Note: the PDK is modified. The flow below ran on ASAP7 with modified .lib files, in which the cells' delays, pin capacitances and power were randomly rescaled. The results are therefore not those of the original ASAP7. The other PDK files (.lef, .gds, wire RC) are unchanged.

[config.mk]
export PLATFORM = asap7
export DESIGN_NAME = add_operand_feeder
export DESIGN_NICKNAME = d
export VERILOG_FILES = /design/src/rtl/add_operand_feeder.sv
export SDC_FILE = /design/constraint.sdc
export NUM_CORES = 1
export LEC_CHECK = 0
export ABC_CLOCK_PERIOD_IN_PS = 1130
export BUFFER_PORTS_ARGS = -buffer_cell BUFx2_ASAP7_75t_R
export CAP_MARGIN = 15
export CELL_PAD_IN_SITES_DETAIL_PLACEMENT = 0
export CELL_PAD_IN_SITES_GLOBAL_PLACEMENT = 1
export CORE_MARGIN = 3
export CORE_UTILIZATION = 51
export CORNER = WC
export DETAILED_ROUTE_END_ITERATION = 10
export PLACE_DENSITY = 0.89
export RECOVER_POWER = 50
export SETUP_SLACK_MARGIN = 15.0
export SLEW_MARGIN = 20
export SYNTH_ARGS = -nofsm -noshare
export SYNTH_HDL_FRONTEND = slang
export SYNTH_SLANG_ARGS = --single-unit
export WC_NLDM_LIB_FILES = /design/modified/asap7sc7p5t_AO_RVT_SS_nldm_211120.lib /design/modified/asap7sc7p5t_INVBUF_RVT_SS_nldm_220122.lib /design/modified/asap7sc7p5t_OA_RVT_SS_nldm_211120.lib /design/modified/asap7sc7p5t_SIMPLE_RVT_SS_nldm_211120.lib /design/modified/asap7sc7p5t_SEQ_RVT_SS_nldm_220123.lib
[constraint.sdc]
# times in ps, capacitances in fF
create_clock -name clock -period 1130 [get_ports clock]
set_input_delay 113 -clock clock [delete_from_list [all_inputs] [get_ports clock]]
set_output_delay 113 -clock clock [all_outputs]
set_load 2 [all_outputs]
[src/rtl/add_operand_feeder.sv]
// Operand-pair FIFO feeding the lane-parallel adder; show-ahead head, one cycle push-to-valid when empty.
// Backpressure: in_ready drops only when full and never waits on out_ready; out_valid never looks at in_valid.
module add_operand_feeder #(
    parameter int LANES = 1,
    parameter int DEPTH = 4
) (
    input  logic                    clock,
    input  logic                    reset,
    input  logic                    in_valid,
    output logic                    in_ready,
    input  logic [32*LANES-1:0]     in_a,
    input  logic [32*LANES-1:0]     in_b,
    output logic                    out_valid,
    input  logic                    out_ready,
    output logic [32*LANES-1:0]     out_a,
    output logic [32*LANES-1:0]     out_b,
    input  logic                    flush,
    output logic [$clog2(DEPTH):0]  count,
    output logic [31:0]             beats
);
    localparam int W  = 32 * LANES;
    localparam int AW = $clog2(DEPTH);
    localparam int CW = AW + 1;

    logic [W-1:0]  mem_a [DEPTH];
    logic [W-1:0]  mem_b [DEPTH];
    logic [AW-1:0] wr_ptr;
    logic [AW-1:0] rd_ptr;
    logic          push;
    logic          pop;

    assign in_ready  = !reset && (count < CW'(DEPTH));
    assign out_valid = (count != '0);
    assign push      = in_valid && in_ready;
    assign pop       = out_valid && out_ready;
    assign out_a     = out_valid ? mem_a[rd_ptr] : '0;
    assign out_b     = out_valid ? mem_b[rd_ptr] : '0;

    // Storage carries no reset; an empty FIFO masks its contents on the outputs.
    always_ff @(posedge clock) begin
        if (push && !flush) begin
            mem_a[wr_ptr] <= in_a;
            mem_b[wr_ptr] <= in_b;
        end
    end

    always_ff @(posedge clock or posedge reset) begin
        if (reset) begin
            wr_ptr <= '0;
            rd_ptr <= '0;
            count  <= '0;
            beats  <= '0;
        end else if (flush) begin
            wr_ptr <= '0;
            rd_ptr <= '0;
            count  <= '0;
        end else begin
            if (push)
                wr_ptr <= wr_ptr + AW'(1);
            if (pop) begin
                rd_ptr <= rd_ptr + AW'(1);
                beats  <= beats + 32'd1;
            end
            case ({push, pop})
                2'b10:   count <= count + CW'(1);
                2'b01:   count <= count - CW'(1);
                default: count <= count;
            endcase
        end
    end
endmodule

[asap7_excerpts/config.mk]
# Some lines of asap7/config.mk
# The design's config.mk overrides what is set with ?=.
export DONT_USE_CELLS          = *x1p*_ASAP7* *xp*_ASAP7*
export DONT_USE_CELLS          += SDF* ICG*
export PLACE_DENSITY ?= 0.60
export MIN_ROUTING_LAYER       ?= M2
export MIN_CLK_ROUTING_LAYER   ?= M4
export MAX_ROUTING_LAYER       ?= M7
[asap7_excerpts/tech.lef]
# Some lines of asap7/lef/asap7_tech_1x_201209.lef
LAYER M1
  TYPE ROUTING ;
  DIRECTION VERTICAL ;
  PITCH 0.036 ;
  WIDTH 0.018 ;
END M1
LAYER M2
  TYPE ROUTING ;
  DIRECTION HORIZONTAL ;
  WIDTH 0.018 ;
  PITCH 0.045 0.036 ;
END M2
LAYER M3
  TYPE ROUTING ;
  DIRECTION VERTICAL ;
  PITCH 0.036 ;
  WIDTH 0.018 ;
END M3
LAYER M4
  TYPE ROUTING ;
  DIRECTION HORIZONTAL ;
  PITCH 0.048 ;
  WIDTH 0.024 ;
END M4
LAYER M5
  TYPE ROUTING ;
  DIRECTION VERTICAL ;
  PITCH 0.048 ;
  WIDTH 0.024 ;
END M5
LAYER M6
  TYPE ROUTING ;
  DIRECTION HORIZONTAL ;
  PITCH 0.064 ;
  WIDTH 0.032 ;
END M6
LAYER M7
  TYPE ROUTING ;
  DIRECTION VERTICAL ;
  PITCH 0.064 ;
  WIDTH 0.032 ;
  TYPE ROUTING ;
  DIRECTION VERTICAL ;
END M7
# Some lines of asap7/lef/asap7sc7p5t_28_R_1x_220121a.lef
SITE asap7sc7p5t
  CLASS CORE ;
  SIZE 0.054 BY 0.270 ;
END asap7sc7p5t
[asap7_excerpts/setRC.tcl]
# Some lines of asap7/setRC.tcl
# Resistance in kohm and capacitance in fF, per um of wire. Final timing uses extracted values instead.
set_layer_rc -layer M2 -resistance 4.62311E-02 -capacitance 1.84542E-01
set_layer_rc -layer M3 -resistance 3.63251E-02 -capacitance 1.53955E-01
set_layer_rc -layer M4 -resistance 2.03083E-02 -capacitance 1.89434E-01
set_layer_rc -layer M5 -resistance 1.93005E-02 -capacitance 1.71593E-01
set_layer_rc -layer M6 -resistance 1.18619E-02 -capacitance 1.76146E-01
set_layer_rc -layer M7 -resistance 1.25311E-02 -capacitance 1.47030E-01
set_wire_rc -signal -resistance 3.23151E-02 -capacitance 1.73323E-01
set_wire_rc -clock -resistance 5.13971E-02 -capacitance 1.44549E-01
[asap7_excerpts/modified/cells.lib]
/* modified .lib: these are not the original PDK's values */
/* An excerpt, not the whole library; the values are the modified ones that the flow read. It holds,
   for a selection of cell families, the type with the most instances after synthesis of the first
   run. Some cells of the worst setup path after layout of the first run are included. Delay tables
   are given for some arcs of that path, cut to the rows and columns near its slews and loads. Of an
   arc's conditions, only those that set its delay on the path are kept. The other tables are
   samples, cut to their first index points. All files have the units and conditions of the first.
   Other cells, attributes and tables are omitted. */
/* /design/modified/asap7sc7p5t_AO_RVT_SS_nldm_211120.lib (modified) */
library (asap7sc7p5t_AO_RVT_SS_nldm_211120) {
  delay_model : table_lookup;
  capacitive_load_unit (1,ff);
  leakage_power_unit : "1pW";
  time_unit : "1ps";
  voltage_unit : "1V";
  input_threshold_pct_fall : 50;
  input_threshold_pct_rise : 50;
  nom_voltage : 0.63;
  output_threshold_pct_fall : 50;
  output_threshold_pct_rise : 50;
  slew_lower_threshold_pct_fall : 10;
  slew_lower_threshold_pct_rise : 10;
  slew_upper_threshold_pct_fall : 90;
  slew_upper_threshold_pct_rise : 90;
  lu_table_template (delay_template_7x7_x1) {
    variable_1 : input_net_transition;
    variable_2 : total_output_net_capacitance;
  }
  cell (AO21x1_ASAP7_75t_R) {
    area : 0.08748;
    leakage_power () {
      value : 3733.63;
    }
    pin (Y) {
      direction : output;
      function : "(A1 * A2) + (B)";
      timing () {
        related_pin : "A1";
        timing_sense : positive_unate;
        timing_type : combinational;
        cell_rise (delay_template_7x7_x1) {
          index_1 ("5, 10, 20");
          index_2 ("0.72, 1.44, 2.88");
          values ( \
            "26.0022, 31.5353, 41.7294", \
            "27.3328, 32.8692, 43.0619", \
            "29.9064, 35.4067, 45.6027" \
          );
        }
      }
    }
    pin (A1) {
      direction : input;
      capacitance : 0.581392;
      rise_capacitance : 0.581392;
      fall_capacitance : 0.572978;
    }
    pin (A2) {
      direction : input;
      capacitance : 0.596925;
      rise_capacitance : 0.596656;
      fall_capacitance : 0.596925;
    }
    pin (B) {
      direction : input;
      capacitance : 0.597929;
      rise_capacitance : 0.593635;
      fall_capacitance : 0.597929;
    }
  }
}
/* /design/modified/asap7sc7p5t_INVBUF_RVT_SS_nldm_220122.lib (modified) */
library (asap7sc7p5t_INVBUF_RVT_SS_nldm_211120) {
  lu_table_template (delay_template_7x7_x1) {
    variable_1 : input_net_transition;
    variable_2 : total_output_net_capacitance;
  }
  cell (BUFx2_ASAP7_75t_R) {
    area : 0.0729;
    leakage_power () {
      value : 2376.23;
    }
    pin (Y) {
      direction : output;
      function : "A";
      timing () {
        related_pin : "A";
        timing_sense : positive_unate;
        timing_type : combinational;
        cell_rise (delay_template_7x7_x1) {
          index_1 ("40, 80, 160");
          index_2 ("23.04, 46.08");
          values ( \
            "158.791, 268.046", \
            "174.297, 283.543", \
            "195.831, 304.871" \
          );
        }
      }
    }
    pin (A) {
      direction : input;
      capacitance : 0.450785;
      rise_capacitance : 0.450785;
      fall_capacitance : 0.450674;
    }
  }
  cell (INVx1_ASAP7_75t_R) {
    area : 0.04374;
    leakage_power () {
      value : 1972.97;
    }
    pin (Y) {
      direction : output;
      function : "!A";
      timing () {
        related_pin : "A";
        timing_sense : negative_unate;
        timing_type : combinational;
        cell_rise (delay_template_7x7_x1) {
          index_1 ("5, 10, 20");
          index_2 ("0.72, 1.44");
          values ( \
            "9.24051, 13.5997", \
            "10.8861, 15.2753", \
            "14.1453, 18.6268" \
          );
        }
      }
    }
    pin (A) {
      direction : input;
      capacitance : 0.520889;
      rise_capacitance : 0.520889;
      fall_capacitance : 0.520301;
    }
  }
}
/* /design/modified/asap7sc7p5t_OA_RVT_SS_nldm_211120.lib (modified) */
library (asap7sc7p5t_OA_RVT_SS_nldm_211120) {
  lu_table_template (delay_template_7x7_x1) {
    variable_1 : input_net_transition;
    variable_2 : total_output_net_capacitance;
  }
  cell (OA211x2_ASAP7_75t_R) {
    area : 0.11664;
    pin (Y) {
      direction : output;
      function : "(A1 * B * C) + (A2 * B * C)";
      timing () {
        related_pin : "B";
        timing_sense : positive_unate;
        timing_type : combinational;
        when : "(A1 * A2 * C)";
        cell_fall (delay_template_7x7_x1) {
          index_1 ("40, 80, 160, 320");
          index_2 ("1.44, 2.88");
          values ( \
            "76.8691, 84.2691", \
            "94.9587, 102.163", \
            "125.599, 133.525", \
            "168.233, 177.155" \
          );
        }
      }
    }
    pin (A1) {
      direction : input;
      capacitance : 0.461568;
      rise_capacitance : 0.459055;
      fall_capacitance : 0.461568;
    }
    pin (A2) {
      direction : input;
      capacitance : 0.491031;
      rise_capacitance : 0.491031;
      fall_capacitance : 0.490572;
    }
    pin (B) {
      direction : input;
      capacitance : 0.372241;
      rise_capacitance : 0.372241;
      fall_capacitance : 0.367134;
    }
    pin (C) {
      direction : input;
      capacitance : 0.382659;
      rise_capacitance : 0.382659;
      fall_capacitance : 0.375634;
    }
  }
  cell (OA21x2_ASAP7_75t_R) {
    area : 0.10206;
    leakage_power () {
      value : 3294.3;
    }
    pin (Y) {
      direction : output;
      function : "(A1 * B) + (A2 * B)";
    }
    pin (A1) {
      direction : input;
      capacitance : 0.523265;
      rise_capacitance : 0.518498;
      fall_capacitance : 0.523265;
    }
    pin (A2) {
      direction : input;
      capacitance : 0.553782;
      rise_capacitance : 0.553782;
      fall_capacitance : 0.552988;
    }
    pin (B) {
      direction : input;
      capacitance : 0.54224;
      rise_capacitance : 0.54224;
      fall_capacitance : 0.536058;
    }
  }
}
/* /design/modified/asap7sc7p5t_SIMPLE_RVT_SS_nldm_211120.lib (modified) */
library (asap7sc7p5t_SIMPLE_RVT_SS_nldm_211120) {
  lu_table_template (delay_template_7x7_x1) {
    variable_1 : input_net_transition;
    variable_2 : total_output_net_capacitance;
  }
  power_lut_template (power_template_7x7_x1) {
    variable_1 : input_transition_time;
    variable_2 : total_output_net_capacitance;
  }
  cell (AND3x1_ASAP7_75t_R) {
    area : 0.08748;
    leakage_power () {
      value : 2397.4;
    }
    pin (Y) {
      direction : output;
      function : "(A * B * C)";
      timing () {
        related_pin : "A";
        timing_sense : positive_unate;
        timing_type : combinational;
        cell_rise (delay_template_7x7_x1) {
          index_1 ("5, 10");
          index_2 ("0.72, 1.44, 2.88");
          values ( \
            "30.4212, 35.9553, 45.5561", \
            "31.5695, 37.071, 46.6992" \
          );
        }
      }
    }
    pin (A) {
      direction : input;
      capacitance : 0.548668;
      rise_capacitance : 0.547046;
      fall_capacitance : 0.548668;
    }
    pin (B) {
      direction : input;
      capacitance : 0.511133;
      rise_capacitance : 0.511133;
      fall_capacitance : 0.501984;
    }
    pin (C) {
      direction : input;
      capacitance : 0.510343;
      rise_capacitance : 0.510343;
      fall_capacitance : 0.499426;
    }
  }
  cell (FAx1_ASAP7_75t_R) {
    area : 0.20412;
    leakage_power () {
      value : 7156.43;
    }
    pin (CON) {
      direction : output;
      function : "(!A * !B) + (!A * !CI) + (!B * !CI)";
      timing () {
        related_pin : "A";
        timing_sense : negative_unate;
        timing_type : combinational;
        cell_rise (delay_template_7x7_x1) {
          index_1 ("5, 10, 20");
          index_2 ("0.72, 1.44, 2.88");
          values ( \
            "27.2827, 36.0106, 53.32", \
            "28.8763, 37.631, 54.9818", \
            "31.6913, 40.4772, 57.8117" \
          );
        }
      }
    }
    pin (SN) {
      direction : output;
      function : "(A * B * !CI) + (A * !B * CI) + (!A * B * CI) + (!A * !B * !CI)";
    }
    pin (A) {
      direction : input;
      capacitance : 2.11859;
      rise_capacitance : 2.11859;
      fall_capacitance : 2.11443;
    }
    pin (B) {
      direction : input;
      capacitance : 2.31811;
      rise_capacitance : 2.31683;
      fall_capacitance : 2.31811;
    }
    pin (CI) {
      direction : input;
      capacitance : 1.75909;
      rise_capacitance : 1.75329;
      fall_capacitance : 1.75909;
    }
  }
  cell (NAND2x1_ASAP7_75t_R) {
    area : 0.08748;
    leakage_power () {
      value : 1958.21;
    }
    pin (Y) {
      direction : output;
      function : "(!A) + (!B)";
      timing () {
        related_pin : "A";
        timing_sense : negative_unate;
        timing_type : combinational;
        cell_fall (delay_template_7x7_x1) {
          index_1 ("160, 320");
          index_2 ("0.72, 1.44, 2.88");
          values ( \
            "47.0573, 59.7191, 79.4058", \
            "54.8963, 73.3523, 101.608" \
          );
        }
      }
      internal_power () {
        related_pin : "B";
        rise_power (power_template_7x7_x1) {
          index_1 ("5, 10");
          index_2 ("0.72, 1.44");
          values ( \
            "0.143996, 0.1485", \
            "0.138082, 0.143721" \
          );
        }
      }
    }
    pin (A) {
      direction : input;
      capacitance : 1.23012;
      rise_capacitance : 1.23012;
      fall_capacitance : 1.18692;
    }
    pin (B) {
      direction : input;
      capacitance : 1.22951;
      rise_capacitance : 1.22939;
      fall_capacitance : 1.22951;
    }
  }
  cell (NOR2x1_ASAP7_75t_R) {
    area : 0.08748;
    leakage_power () {
      value : 1812.39;
    }
    pin (Y) {
      direction : output;
      function : "(!A * !B)";
      timing () {
        related_pin : "A";
        timing_sense : negative_unate;
        timing_type : combinational;
        cell_rise (delay_template_7x7_x1) {
          index_1 ("5, 10, 20");
          index_2 ("0.72, 1.44");
          values ( \
            "22.5904, 30.1236", \
            "25.2344, 32.8235", \
            "29.8116, 37.4573" \
          );
        }
      }
      internal_power () {
        related_pin : "B";
        rise_power (power_template_7x7_x1) {
          index_1 ("5, 10");
          index_2 ("0.72, 1.44");
          values ( \
            "0.173691, 0.176219", \
            "0.169034, 0.172066" \
          );
        }
      }
    }
    pin (A) {
      direction : input;
      capacitance : 1.03423;
      rise_capacitance : 1.0044;
      fall_capacitance : 1.03423;
    }
    pin (B) {
      direction : input;
      capacitance : 1.05122;
      rise_capacitance : 1.05122;
      fall_capacitance : 1.04932;
    }
  }
  cell (OR3x1_ASAP7_75t_R) {
    area : 0.08748;
    leakage_power () {
      value : 2415.5;
    }
    pin (Y) {
      direction : output;
      function : "(A) + (B) + (C)";
      timing () {
        related_pin : "A";
        timing_sense : positive_unate;
        timing_type : combinational;
        cell_rise (delay_template_7x7_x1) {
          index_1 ("5, 10");
          index_2 ("0.72, 1.44, 2.88");
          values ( \
            "20.2133, 25.3341, 35.1465", \
            "22.0458, 27.1917, 37.0504" \
          );
        }
      }
    }
    pin (A) {
      direction : input;
      capacitance : 0.554671;
      rise_capacitance : 0.554671;
      fall_capacitance : 0.553923;
    }
    pin (B) {
      direction : input;
      capacitance : 0.516012;
      rise_capacitance : 0.509352;
      fall_capacitance : 0.516012;
    }
    pin (C) {
      direction : input;
      capacitance : 0.516538;
      rise_capacitance : 0.507515;
      fall_capacitance : 0.516538;
    }
  }
  cell (TIEHIx1_ASAP7_75t_R) {
    area : 0.04374;
    leakage_power () {
      value : 3.047;
    }
    pin (H) {
      direction : output;
      function : "1";
    }
  }
  cell (XNOR2x2_ASAP7_75t_R) {
    area : 0.16038;
    leakage_power () {
      value : 8495.1;
    }
    pin (Y) {
      direction : output;
      function : "(A * B) + (!A * !B)";
      timing () {
        related_pin : "A";
        timing_sense : positive_unate;
        timing_type : combinational;
        when : "B";
        cell_rise (delay_template_7x7_x1) {
          index_1 ("5, 10");
          index_2 ("1.44, 2.88, 5.76");
          values ( \
            "36.4153, 43.1357, 54.7475", \
            "37.9265, 44.6494, 56.2622" \
          );
        }
      }
    }
    pin (A) {
      direction : input;
      capacitance : 0.84806;
      rise_capacitance : 0.847294;
      fall_capacitance : 0.84806;
    }
    pin (B) {
      direction : input;
      capacitance : 0.807264;
      rise_capacitance : 0.807264;
      fall_capacitance : 0.727229;
    }
  }
}
/* /design/modified/asap7sc7p5t_SEQ_RVT_SS_nldm_220123.lib (modified) */
library (asap7sc7p5t_SEQ_RVT_SS_nldm_220123) {
  lu_table_template (delay_template_7x7) {
    variable_1 : input_net_transition;
    variable_2 : total_output_net_capacitance;
  }
  power_lut_template (passive_power_template_7x1) {
    variable_1 : input_transition_time;
  }
  cell (DFFASRHQNx1_ASAP7_75t_R) {
    area : 0.37908;
    pin (QN) {
      direction : output;
      function : "IQN";
      timing () {
        related_pin : "CLK";
        timing_sense : non_unate;
        timing_type : rising_edge;
        cell_rise (delay_template_7x7) {
          index_1 ("20, 40, 80");
          index_2 ("1.44, 2.88, 5.76");
          values ( \
            "152.403, 175.455, 213.611", \
            "164.24, 187.286, 225.457", \
            "182.878, 205.928, 244.099" \
          );
        }
      }
    }
    pin (CLK) {
      direction : input;
      capacitance : 0.520778;
      rise_capacitance : 0.520778;
      fall_capacitance : 0.520075;
    }
    pin (D) {
      direction : input;
      capacitance : 0.633373;
      rise_capacitance : 0.633373;
      fall_capacitance : 0.626032;
    }
    pin (RESETN) {
      direction : input;
      capacitance : 0.84483;
      rise_capacitance : 0.84483;
      fall_capacitance : 0.841279;
    }
    pin (SETN) {
      direction : input;
      capacitance : 1.23169;
      rise_capacitance : 1.23169;
      fall_capacitance : 1.23108;
    }
    ff (IQN,IQNN) {
      clear : "!SETN";
      clocked_on : "CLK";
      next_state : "!D";
      preset : "!RESETN";
    }
  }
  cell (DFFHQNx1_ASAP7_75t_R) {
    area : 0.2916;
    leakage_power () {
      value : 4690.88;
    }
    pin (QN) {
      direction : output;
      function : "IQN";
    }
    pin (CLK) {
      direction : input;
      capacitance : 0.535966;
      rise_capacitance : 0.53588;
      fall_capacitance : 0.535966;
      internal_power () {
        when : "(!D * !QN)";
        fall_power (passive_power_template_7x1) {
          index_1 ("5, 10");
          values ( \
            "0.469354, 0.467167" \
          );
        }
      }
    }
    pin (D) {
      direction : input;
      capacitance : 0.629671;
      rise_capacitance : 0.629671;
      fall_capacitance : 0.622388;
    }
    ff (IQN,IQNN) {
      clocked_on : "CLK";
      next_state : "!D";
    }
  }
}
# results with the modified .lib
Cells and area after synthesis of the first run, for the excerpt's cell types
{"cell": "DFFHQNx1", "count": 256, "area_um2": 74.650}
{"cell": "NAND2x1", "count": 197, "area_um2": 17.234}
{"cell": "NOR2x1", "count": 197, "area_um2": 17.234}
{"cell": "AO21x1", "count": 192, "area_um2": 16.796}
{"cell": "INVx1", "count": 172, "area_um2": 7.523}
{"cell": "OA21x2", "count": 133, "area_um2": 13.574}
{"cell": "OA211x2", "count": 129, "area_um2": 15.047}
{"cell": "BUFx2", "count": 72, "area_um2": 5.249}
{"cell": "DFFASRHQNx1", "count": 39, "area_um2": 14.784}
{"cell": "XNOR2x2", "count": 29, "area_um2": 4.651}
{"cell": "OR3x1", "count": 14, "area_um2": 1.225}
{"cell": "AND3x1", "count": 7, "area_um2": 0.612}
{"cell": "FAx1", "count": 1, "area_um2": 0.204}
{"cell": "TIEHIx1", "count": 1, "area_um2": 0.044}
{"cell": "other types (13)", "count": 75, "area_um2": 8.646}
{"cell": "all cells", "count": 1514, "area_um2": 197.472}

Cell delays on the worst setup path of the routed design of the first run
Extracted parasitics: loads include the wires, and delays are computed at the effective capacitance, not at the whole load.
{"block": "layout_launch", "path_type": "register -> output", "launch_clock_arrival_ps": 231.7}
{"cell": "DFFASRHQNx1", "arc": "CLK -> QN", "edges": "rise -> rise", "input_wire_delay_ps": 0.0, "input_slew_ps": 33.8, "fanout": 3, "load_cap_fF": 2.17, "arc_delay_ps": 172.3}
{"cell": "BUFx2", "arc": "A -> Y", "edges": "rise -> rise", "input_wire_delay_ps": 0.1, "input_slew_ps": 90.0, "fanout": 38, "load_cap_fF": 37.29, "arc_delay_ps": 237.0}
{"cell": "NAND2x1", "arc": "A -> Y", "edges": "rise -> fall", "input_wire_delay_ps": 14.9, "input_slew_ps": 429.7, "fanout": 1, "load_cap_fF": 0.66, "arc_delay_ps": 58.3}
{"cell": "OA211x2", "arc": "B -> Y", "edges": "fall -> fall", "input_wire_delay_ps": 0.1, "input_slew_ps": 98.9, "fanout": 1, "load_cap_fF": 0.60, "arc_delay_ps": 97.9}
{"cell": "OA21x2", "arc": "A1 -> Y", "edges": "fall -> fall", "input_wire_delay_ps": 0.0, "input_slew_ps": 31.4, "fanout": 1, "load_cap_fF": 0.81, "arc_delay_ps": 47.9}
{"cell": "BUFx2", "arc": "A -> Y", "edges": "fall -> fall", "input_wire_delay_ps": 0.1, "input_slew_ps": 19.0, "fanout": 1, "load_cap_fF": 2.38, "arc_delay_ps": 52.6}
{"block": "layout_capture", "t_arrival_ps": 913.1, "t_required_ps": 1017.0, "path_slack_ps": 103.9}

# results with the modified .lib
==> results.py, run 1 <==
metrics = {
    "timing": {
        "hold_viol_final": 0,
        "grt_setup_unrepaired": "no",
        "finClkSkew_ps": 19.08,
        "fmax_mhz": 974.5,
        "worst_pin_slew_ps": 608.8,
        "fin_crit_sh": 0.9081,
        "period_needed_ps": 1026,
        "drv_slew": 238,
        "tns_ps": 0,
        "slew_headroom": -0.9026,
        "setup_viol": 0,
    },
    "clock_network": {
        "cts_tree": "done",
        "h-tree-depth": 2,
        "cts_root_buf": "BUFx4",
        "numCtsBuffers": 45,
        "clk_path_buf_depth": 3,
        "clock_latency_ps": 231,
        "cts.sink_count": 295,
        "cts.clk_slew.worst_paths_ps": 34,
        "cts_setup_buffers": 0,
        "post_cts_resized": 0,
    },
    "finish": {
        "layout_common_cells": "BUFx2 (451), DFFHQNx1 (256), NAND2x1 (197), NOR2x1 (197), AO21x1 (192)",
        "final_util": 0.6375,
        "layout_commonest_cell": "BUFx2",
        "syn_to_final_growth_pct": 21.31,
        "instances_no_fill": 2127,
        "fillCellCount": 1925,
        "diodes": 0,
        "layout.nets": 2026,
        "layout-drive-gt1-share": 0.4252,
    },
    "synthesis": {
        "yosysSeqAreaShare": 0.4529,
        "syn_avg_cell_area_um2": 0.1304,
        "yosys.cell_types.count": 27,
        "yosysWarningCount": 1,
        "ys_ff_latch": 295,
        "synthCells": 1514,
        "syn_area_um2": 197.5,
    },
    "setup_path": {
        "crit_top_cell": "BUFx2",
        "r2r_cells": 6,
        "r2r-start": "count[2]$_DFFE_PP0P_",
        "max_stage_delay_ps": 237,
        "path_class": "register to primary output",
        "end_kind": "primary output",
        "worstPathArrival_ps": 913,
        "cp.required_ps": 1017,
        "crit_path_start_kind": "register",
        "critPathMaxFanout": 38,
        "crit_chain": "BUFx2, NAND2x1, OA211x2, OA21x2, BUFx2",
        "slowest_stage": "BUFx2",
        "crit_path_start": "rd_ptr[0]$_DFFE_PP0P_",
    },
    "global_route": {
        "grt_pass1_vias": 13195,
        "grt_overflow": 0,
        "grt_max_degree": 66,
        "grt_pass1_wl_mm": 6.598,
        "grt.total_usage": 0.07445,
    },
    "route": {
        "post_drt_via_cell_ratio": 6.649,
        "routed_wire_length_per_instance_um": 1.981,
        "drt-initial-drc-count": 256,
        "antenna_left": 0,
        "postRouteWirelength_mm": 4.213,
        "drt_first_pass_iters": 4,
        "route.detailed.drc": 0,
        "via_count": 14142,
    },
    "place": {
        "place_inst": 1783,
        "place.gp.congestion": 0.5388,
        "dp_hpwl_mm": 2.667,
        "port_buffers": 169,
    },
    "worst_hold_path": {
        "hold_depth": 5,
        "hp-start": "in_valid",
        "hp-class": "input pin to register",
    },
    "pwr": {
        "p_per_area_nw_per_um2": 4679,
        "leakage_uw": 4.358,
        "worst_ir_drop_vdd_v": 0.001671,
    },
    "floorplanning": {
        "die_h_um": 25.68,
        "pin_count": 170,
        "die_x_um": 25.68,
        "row_count": 71,
        "core-area_um2": 375.8,
        "dieArea_um2": 659.3,
        "start_util": 0.5255,
    },
    "outcome": {
        "violations": "slew limit",
        "status": "finished, violations left",
    },
    "job": {
        "maxCapViolations": 0,
    },
}
-- synthesized netlist by cell type, drive strengths merged --
library cell  instances  area [um2]
AND2                  5      0.4374
AND3                  7      0.6124
OR2                   4      0.4374
OA211               129       15.05
OR4                  10       1.021
AO21                192       16.80
BUF                 108       9.448
NAND2               197       17.23
NOR3                  1      0.1604
DFFASRHQN            39       14.78
OR3                  14       1.225
NOR2                197       17.23
XNOR2                34       5.526
INV                 173       7.582
OR5                   7      0.8165
OAI21                 2      0.2333
AND4                  4      0.4082
TIEHI                 1     0.04374
FA                    1      0.2041
DFFHQN              256       74.65
OA21                133       13.57
-- worst max-delay path, delay by kind of cell, from the launching register on --
kind | cells | cell delay [ps]
flip-flops | 1 | 172
buffers and inverters | 2 | 290
AND/OR/NAND/NOR | 1 | 58
AO/OA/AOI/OAI | 2 | 146
-- layer usage --
layer	routed length, um	GRT usage	share of wire
M2	1602	0.1616	0.38
M3	1964	0.1440	0.47
M4	445	0.03176	0.11
M5	200	0.02619	0.047
M6	0	0	0
M7	0	0	0
-- power by group --
part	internal, uW	switching [uW]
sequential	388	66.2
combinational	236	211
clock	120	95.3
total	744	373
-- metrics by stage --
stage | total power, uW | instance area, um2 | setup slack, ps | hold slack [ps]
floorplan | 800.5 | 199.1 | 410.1 | 103.5
global placement | 886.8 | 209.5 | 380.6 | 123.0
detailed placement | 890.8 | 209.5 | 370.2 | 122.5
CTS | 1127 | 239.8 | 100.2 | 0.4679
global route | 1167 | 239.5 | 47.93 | 3.080
finish | 1121 | 239.5 | 103.9 | 27.67
-- final cells by class --
cell class / count / area, um2 / area share
well taps: 142 / 4.141 / 0.01729
multi-input cells: 937 / 90.91 / 0.3795
tie cells: 39 / 1.706 / 0.007121
repair buffers: 465 / 34.73 / 0.1450
inverters: 173 / 7.625 / 0.03183
flip-flops and latches: 295 / 89.43 / 0.3733
clock buffers: 73 / 10.79 / 0.04504
clock inverters: 3 / 0.2187 / 0.0009130
-- flip-flops by register name, summed over array words and instances (netlist names) --
register and count:
mem_a 128, mem_b 128, beats 32, count 3
rd_ptr 2, wr_ptr 2
-- path summary, 6_finish.rpt --
check / end / slack [ps]
worst max-delay path: out_b[12] / 104
worst min-delay path: count[2]$_DFFE_PP0P_ / 28
worst max register to register: mem_a[0][8]$_DFFE_PP_ / 171
worst min register to register: beats[31]$_DFFE_PP0P_ / 164
max in group asynchronous: beats[25]$_DFFE_PP0P_ / 879
min in group asynchronous: beats[0]$_DFFE_PP0P_ / 57
-- logic make-up after synthesis --
group | share of synthesized area
xor+xnor | 0.02798
fa+ha+maj | 0.001034
compound gates | 0.2312
buf+inv | 0.08624
flops | 0.4529
other cells | 0.0002215
simple gates | 0.2005
-- timing repair --
item,CTS,global route
hold endpoints to repair,307,6
setup endpoints to repair,0,0
hold buffers,264,2
Note: power is estimated with default switching activity, not from simulation.
==> run 2: changes to the inputs <==
--- a/config.mk
+++ b/config.mk
@@ -6,7 +6,7 @@
 export NUM_CORES = 1
 export LEC_CHECK = 0
 export ABC_CLOCK_PERIOD_IN_PS = 1130
-export BUFFER_PORTS_ARGS = -buffer_cell BUFx2_ASAP7_75t_R
+export BUFFER_PORTS_ARGS = -buffer_cell BUFx4_ASAP7_75t_R
 export CAP_MARGIN = 15
 export CELL_PAD_IN_SITES_DETAIL_PLACEMENT = 0
 export CELL_PAD_IN_SITES_GLOBAL_PLACEMENT = 1
# results with the modified .lib
==> run 2 against run 1 <==
- the flow still finishes with violations (slew limit)
- utilization decreased by 0.80 points
- worst setup slack got worse by 30 ps
- wire length decreased by 3.4%
- sequential share of layout area increased by 0.48 points
- worst hold slack got worse by 4.4 ps
- final cell count decreased by 5.7%
- total power increased by 0.17%
- critical path type unchanged
==> results.py, run 2 (synthesis results as in run 1) <==
metrics = {
    "outcome": {
        "status": "finished, violations left",
        "violations": "slew limit",
    },
    "floorplanning": {
        "pin_count": 170,
        "die_x_um": 25.68,
        "dieArea_um2": 659.3,
        "start_util": 0.5255,
        "core-area_um2": 375.8,
        "row_count": 71,
        "die_h_um": 25.68,
    },
    "finish": {
        "layout-drive-gt1-share": 0.3879,
        "layout_commonest_cell": "DFFHQNx1",
        "fillCellCount": 1999,
        "syn_to_final_growth_pct": 19.78,
        "reg.largest.list": "mem_a: 128 flops, mem_b: 128 flops, beats: 32 flops",
        "layout.nets": 1908,
        "layout_common_cells": "DFFHQNx1 (256), NAND2x1 (197), NOR2x1 (197)",
        "instances_no_fill": 2006,
        "diodes": 0,
    },
    "clock_network": {
        "h-tree-depth": 2,
        "clk_path_buf_depth": 3,
        "cts_root_buf": "BUFx4",
        "post_cts_resized": 0,
        "cts_tree": "done",
        "cts.sink_count": 295,
        "clock_latency_ps": 229,
        "numCtsBuffers": 45,
        "cts.clk_slew.worst_paths_ps": 34,
    },
    "setup_path": {
        "path_class": "register to primary output",
        "crit_path_start_kind": "register",
        "end_kind": "primary output",
        "worstPathArrival_ps": 943,
        "r2r_slack_ps": 169,
        "cp.required_ps": 1017,
        "critPathMaxFanout": 31,
    },
    "place": {
        "place_inst": 1783,
        "port_buffers": 169,
        "place.gp.congestion": 0.5318,
        "dp_hpwl_mm": 2.668,
    },
    "timing": {
        "worst_pin_slew_ps": 617.9,
        "finClkSkew_ps": 17.29,
        "fmax_mhz": 947.3,
        "setup_viol": 0,
        "fin_crit_sh": 0.9342,
        "slew_headroom": -0.9309,
        "period_needed_ps": 1056,
        "drv_slew": 147,
        "tns_ps": 0,
        "hold_viol_final": 0,
        "grt_setup_unrepaired": "no",
    },
    "route": {
        "routed_wire_length_per_instance_um": 2.029,
        "wl_m3_mm": 1.914,
        "drt_first_pass_iters": 4,
        "route.detailed.drc": 0,
        "drt-initial-drc-count": 282,
        "antenna_left": 0,
        "post_drt_via_cell_ratio": 6.742,
        "via_count": 13524,
        "wl_m4_um": 418,
        "m2_length_mm": 1.565,
        "postRouteWirelength_mm": 4.070,
    },
    "pwr": {
        "p_total_uw": 1123,
        "leakage_uw": 4.471,
        "worst_ir_drop_vdd_v": 0.001751,
        "p_per_area_nw_per_um2": 4747,
    },
    "global_route": {
        "grt_overflow": 0,
        "grt_pass1_vias": 12713,
        "grt_pass1_wl_mm": 6.403,
        "grt_max_degree": 66,
        "grt.total_usage": 0.07238,
    },
    "job": {
        "maxCapViolations": 0,
    },
    "worst_hold_path": {
        "hp-class": "input pin to register",
    },
}
[run 2: cell types whose count changed in the layout (fill, tap and decap cells not counted), sizes merged]
| cell | change |
|---|---|
| INV | -2 |
| BUF | -119 |
[run 2: critical path, stage by stage (launching register included)]
cell         delay (ps)
DFFASRHQNx1         211
BUFx6f              101
BUFx3               145
NAND2x1              49
OA211x2              87
OA21x2               47
BUFx4                64
[run 2: path summary, 6_finish.rpt]
| path | startpoint | end | cells after the start |
|---|---|---|---|
| worst max register to register | count[2]$_DFFE_PP0P_ | mem_a[3][12]$_DFFE_PP_ | 7 |
| min in group asynchronous | reset | beats[2]$_DFFE_PP0P_ | 5 |
| worst max-delay path | rd_ptr[0]$_DFFE_PP0P_ | out_a[26] | 6 |
| worst min-delay path | in_b[10] | mem_b[0][10]$_DFFE_PP_ | 4 |
| worst min register to register | beats[29]$_DFFE_PP0P_ | beats[29]$_DFFE_PP0P_ | 2 |
| max in group asynchronous | reset | count[2]$_DFFE_PP0P_ | 5 |
[run 2: cell type report]
| class | instances | area [um2] | area share |
|---|---|---|---|
| inverters | 173 | 7.625 | 0.03224 |
| well taps | 142 | 4.141 | 0.01751 |
| flip-flops and latches | 295 | 89.43 | 0.3781 |
| repair buffers | 347 | 32.11 | 0.1357 |
| tie cells | 39 | 1.706 | 0.007212 |
| multi-input cells | 937 | 90.91 | 0.3843 |
| clock inverters | 1 | 0.07290 | 0.0003082 |
| clock buffers | 72 | 10.54 | 0.04457 |
[run 2: through the flow]
| stage | setup slack [ps] | area (um2) | util | hold WS (ps) |
|---|---|---|---|---|
| 2_1_floorplan | 410.1 | 199.1 | - | 103.5 |
| 3_3_place_gp | 344.6 | 214.4 | 0.5706 | 154.3 |
| 6_report | 74.33 | 236.5 | 0.6295 | 23.23 |
| 5_1_grt | 16.23 | 236.5 | 0.6295 | 0.4608 |
| 3_5_place_dp | 325.8 | 214.4 | 0.5706 | 153.7 |
| 4_1_cts | 58.59 | 235.2 | 0.6260 | 9.323 |
[run 2: per-layer routing]
metal / track usage / vias up / share of wire
M3: 0.1447 / 592 / 0.47
M4: 0.03004 / 170 / 0.10
M6: 0 / 0 / 0
M1: - / 5539 / -
M2: 0.1545 / 7221 / 0.38
M7: 0 / - / 0
M5: 0.02295 / 2 / 0.042
[run 2: where the power goes]
part | leakage [uW] | switching (uW) | internal (uW) | total, uW
Sequential | 1.36 | 66.4 | 388 | 456
Combinational | 2.86 | 204 | 250 | 457
Clock | 0.247 | 93.4 | 116 | 210
Total | 4.47 | 364 | 754 | 1120
[run 2: timing repair]
| action | 4_1_cts | 5_1_grt |
|---|---|---|
| hold endpoints to repair | 284 | 0 |
| hold buffers | 140 | 0 |
| setup buffers | 0 | 0 |
==> run 3: changes to the inputs <==
--- a/config.mk
+++ b/config.mk
@@ -5,16 +5,14 @@
 export SDC_FILE = /design/constraint.sdc
 export NUM_CORES = 1
 export LEC_CHECK = 0
-export ABC_CLOCK_PERIOD_IN_PS = 1130
+export ABC_CLOCK_PERIOD_IN_PS = 930
 export BUFFER_PORTS_ARGS = -buffer_cell BUFx4_ASAP7_75t_R
 export CAP_MARGIN = 15
-export CELL_PAD_IN_SITES_DETAIL_PLACEMENT = 0
-export CELL_PAD_IN_SITES_GLOBAL_PLACEMENT = 1
 export CORE_MARGIN = 3
-export CORE_UTILIZATION = 51
+export CORE_UTILIZATION = 53
 export CORNER = WC
 export DETAILED_ROUTE_END_ITERATION = 10
-export PLACE_DENSITY = 0.89
+export PLACE_DENSITY = 0.79
 export RECOVER_POWER = 50
 export SETUP_SLACK_MARGIN = 15.0
 export SLEW_MARGIN = 20
==> constraint.sdc (replaced) <==
# times in ps, capacitances in fF
create_clock -name clock -period 930 [get_ports clock]
set_input_delay 93 -clock clock [delete_from_list [all_inputs] [get_ports clock]]
set_output_delay 93 -clock clock [all_outputs]
set_load 2 [all_outputs]
# results with the modified .lib
==> run 3 against run 2 <==
- the run now ends clean
- sequential power rose by 21%
- critical path type unchanged
- flip-flop and latch count unchanged
- sequential share of layout area fell by 2.3 points
- register-to-register slack got worse by 45 ps
- worst hold slack gained 16 ps
- first-iteration DRC count rose by 8.5%
- clock power rose by 27%
- combinational power increased by 35%
- final cell count up 7.1%
==> results.py, run 3 (synthesis results as in run 1) <==
metrics = {
    "pwr": {
        "worst_ir_drop_vdd_v": 0.001868,
        "p_total_uw": 1439,
        "p_per_area_nw_per_um2": 5723,
        "leakage_uw": 4.838,
    },
    "clock_network": {
        "clk_path_buf_depth": 3,
        "cts.sink_count": 295,
        "cts_tree": "done",
        "cts_root_buf": "BUFx4",
        "cts.clk_slew.worst_paths_ps": 34,
        "h-tree-depth": 2,
        "numCtsBuffers": 44,
        "clock_latency_ps": 231,
    },
    "global_route": {
        "grt_pass1_vias": 13353,
        "use_m2": 0.1641,
        "grt.total_usage": 0.07762,
        "m3_usage": 0.1539,
        "busiest_layer": "M2",
        "grt_overflow": 0,
        "grt_max_degree": 66,
        "groute.layer.m4.usage": 0.03337,
        "grt_pass1_wl_mm": 6.634,
    },
    "route": {
        "routed_wire_length_per_instance_um": 2.035,
        "antenna_left": 0,
        "drt_first_pass_iters": 3,
        "postRouteWirelength_mm": 4.374,
        "post_drt_via_cell_ratio": 6.743,
        "via_count": 14491,
        "route.detailed.drc": 0,
        "drt-initial-drc-count": 306,
    },
    "floorplanning": {
        "row_count": 70,
        "dieArea_um2": 640.2,
        "die_h_um": 25.30,
        "start_util": 0.5420,
        "die_x_um": 25.30,
        "core-area_um2": 364.4,
        "pin_count": 170,
    },
    "place": {
        "place_inst": 1782,
        "place.gp.congestion": 0.5432,
        "port_buffers": 169,
        "dp_hpwl_mm": 2.642,
    },
    "finish": {
        "layout-drive-gt1-share": 0.4355,
        "layout.nets": 2047,
        "instances_no_fill": 2149,
        "reg.largest.list": "mem_a: 128 flops, mem_b: 128 flops, beats: 32 flops",
        "syn_to_final_growth_pct": 27.37,
        "layout_common_cells": "BUFx2 (275), DFFHQNx1 (256), NOR2x1 (197)",
        "layout_commonest_cell": "BUFx2",
        "final_util": 0.6903,
        "diodes": 0,
    },
    "timing": {
        "grt_setup_unrepaired": "yes",
        "fin_crit_sh": 0.9677,
        "worst_pin_slew_ps": 318.2,
        "slew_headroom": 0.005538,
        "setup_viol": 0,
        "holdWs_ps": 39.65,
        "finClkSkew_ps": 18.22,
        "period_needed_ps": 900.0,
        "drv_slew": 0,
        "hold_viol_final": 0,
        "fmax_mhz": 1111,
    },
    "setup_path": {
        "critPathMaxFanout": 18,
        "crit_path_start_kind": "register",
        "max_stage_delay_ps": 178,
        "cp.required_ps": 837,
        "worstPathArrival_ps": 807,
        "path_class": "register to primary output",
        "end_kind": "primary output",
        "slowest_stage": "DFFASRHQNx1",
        "crit_chain": "BUFx12, BUFx16f, NAND2x1, OA211x2, OA21x2, BUFx4",
    },
    "job": {
        "maxCapViolations": 0,
    },
    "outcome": {
        "status": "complete, no violations",
    },
    "worst_hold_path": {
        "hp-class": "input pin to register",
    },
}
run 3: cell count changes in the layout (fill, tap and decap cells not counted), moves of 2 or more:
cell,change
BUFx2,+118
BUFx4,-16
INVx3,+3
BUFx4f,+13
BUFx6f,+12
BUFx12f,+10
NAND2x2,+8
NAND2x1,-8
BUFx8,+3
BUFx3,-2
INVx2,-2
BUFx10,+3
run 3: power breakdown:
| group | total (uW) | leakage [uW] | internal (uW) | switching (uW) |
|---|---|---|---|---|
| Clock | 267 | 0.269 | 151 | 116 |
| Combinational | 618 | 3.21 | 343 | 272 |
| Sequential | 554 | 1.36 | 471 | 81.8 |
run 3: path summary, 6_finish.rpt:
kind                                       start                     end  slack (ps)  cells past startpoint
max reg2reg                 count[2]$_DFFE_PP0P_  mem_b[2][25]$_DFFE_PP_         124                      7
max in group asynchronous                  reset   beats[19]$_DFFE_PP0P_         711                      6
min in group asynchronous                  reset    count[2]$_DFFE_PP0P_          67                      6
min reg2reg                beats[13]$_DFFE_PP0P_   beats[13]$_DFFE_PP0P_         164                      2
min                                    out_ready    count[1]$_DFFE_PP0P_          40                      6
max                        rd_ptr[0]$_DFFE_PP0P_               out_a[22]          30                      6
run 3: layer usage:
| metal | wire (um) | part of all wire |
|---|---|---|
| M7 | 0 | 0 |
| M6 | 0 | 0 |
| M5 | 209 | 0.048 |
| M4 | 519 | 0.12 |
| M3 | 2087 | 0.48 |
| M2 | 1557 | 0.36 |
run 3: layout make-up:
class                   count  area (um2)
inverters                 173       7.625
fillers                  1682       112.8
multi-input cells         937       91.43
well taps                 140       4.082
clock inverters             3      0.2187
repair buffers            487       45.87
flip-flops and latches    295       89.43
clock buffers              75       11.15
tie cells                  39       1.706
run 3: critical path, delay by kind of cell (launching register included):
family                 cells  cell delay (ps)
AO/OA/AOI/OAI              2               98
flip-flops                 1              178
AND/OR/NAND/NOR            1               48
buffers and inverters      3              237
run 3: timing repair:
action	4_1_cts	5_1_grt
gates cloned	2	10
gates resized for setup	22	69
pin swaps	0	26
hold endpoints to repair	309	11
endpoints found under the setup margin	65	64
setup buffers	2	4
hold buffers	264	5
run 3: stage by stage:
step	area, um2	setup TNS, ps	setup slack (ps)
2_1_floorplan	199.1	0	221.3
3_3_place_gp	214.6	0	191.7
3_5_place_dp	214.6	0	185.9
4_1_cts	246.4	0	0.01882
5_1_grt	251.5	-22.01	-4.023
6_report	251.5	0	30.01
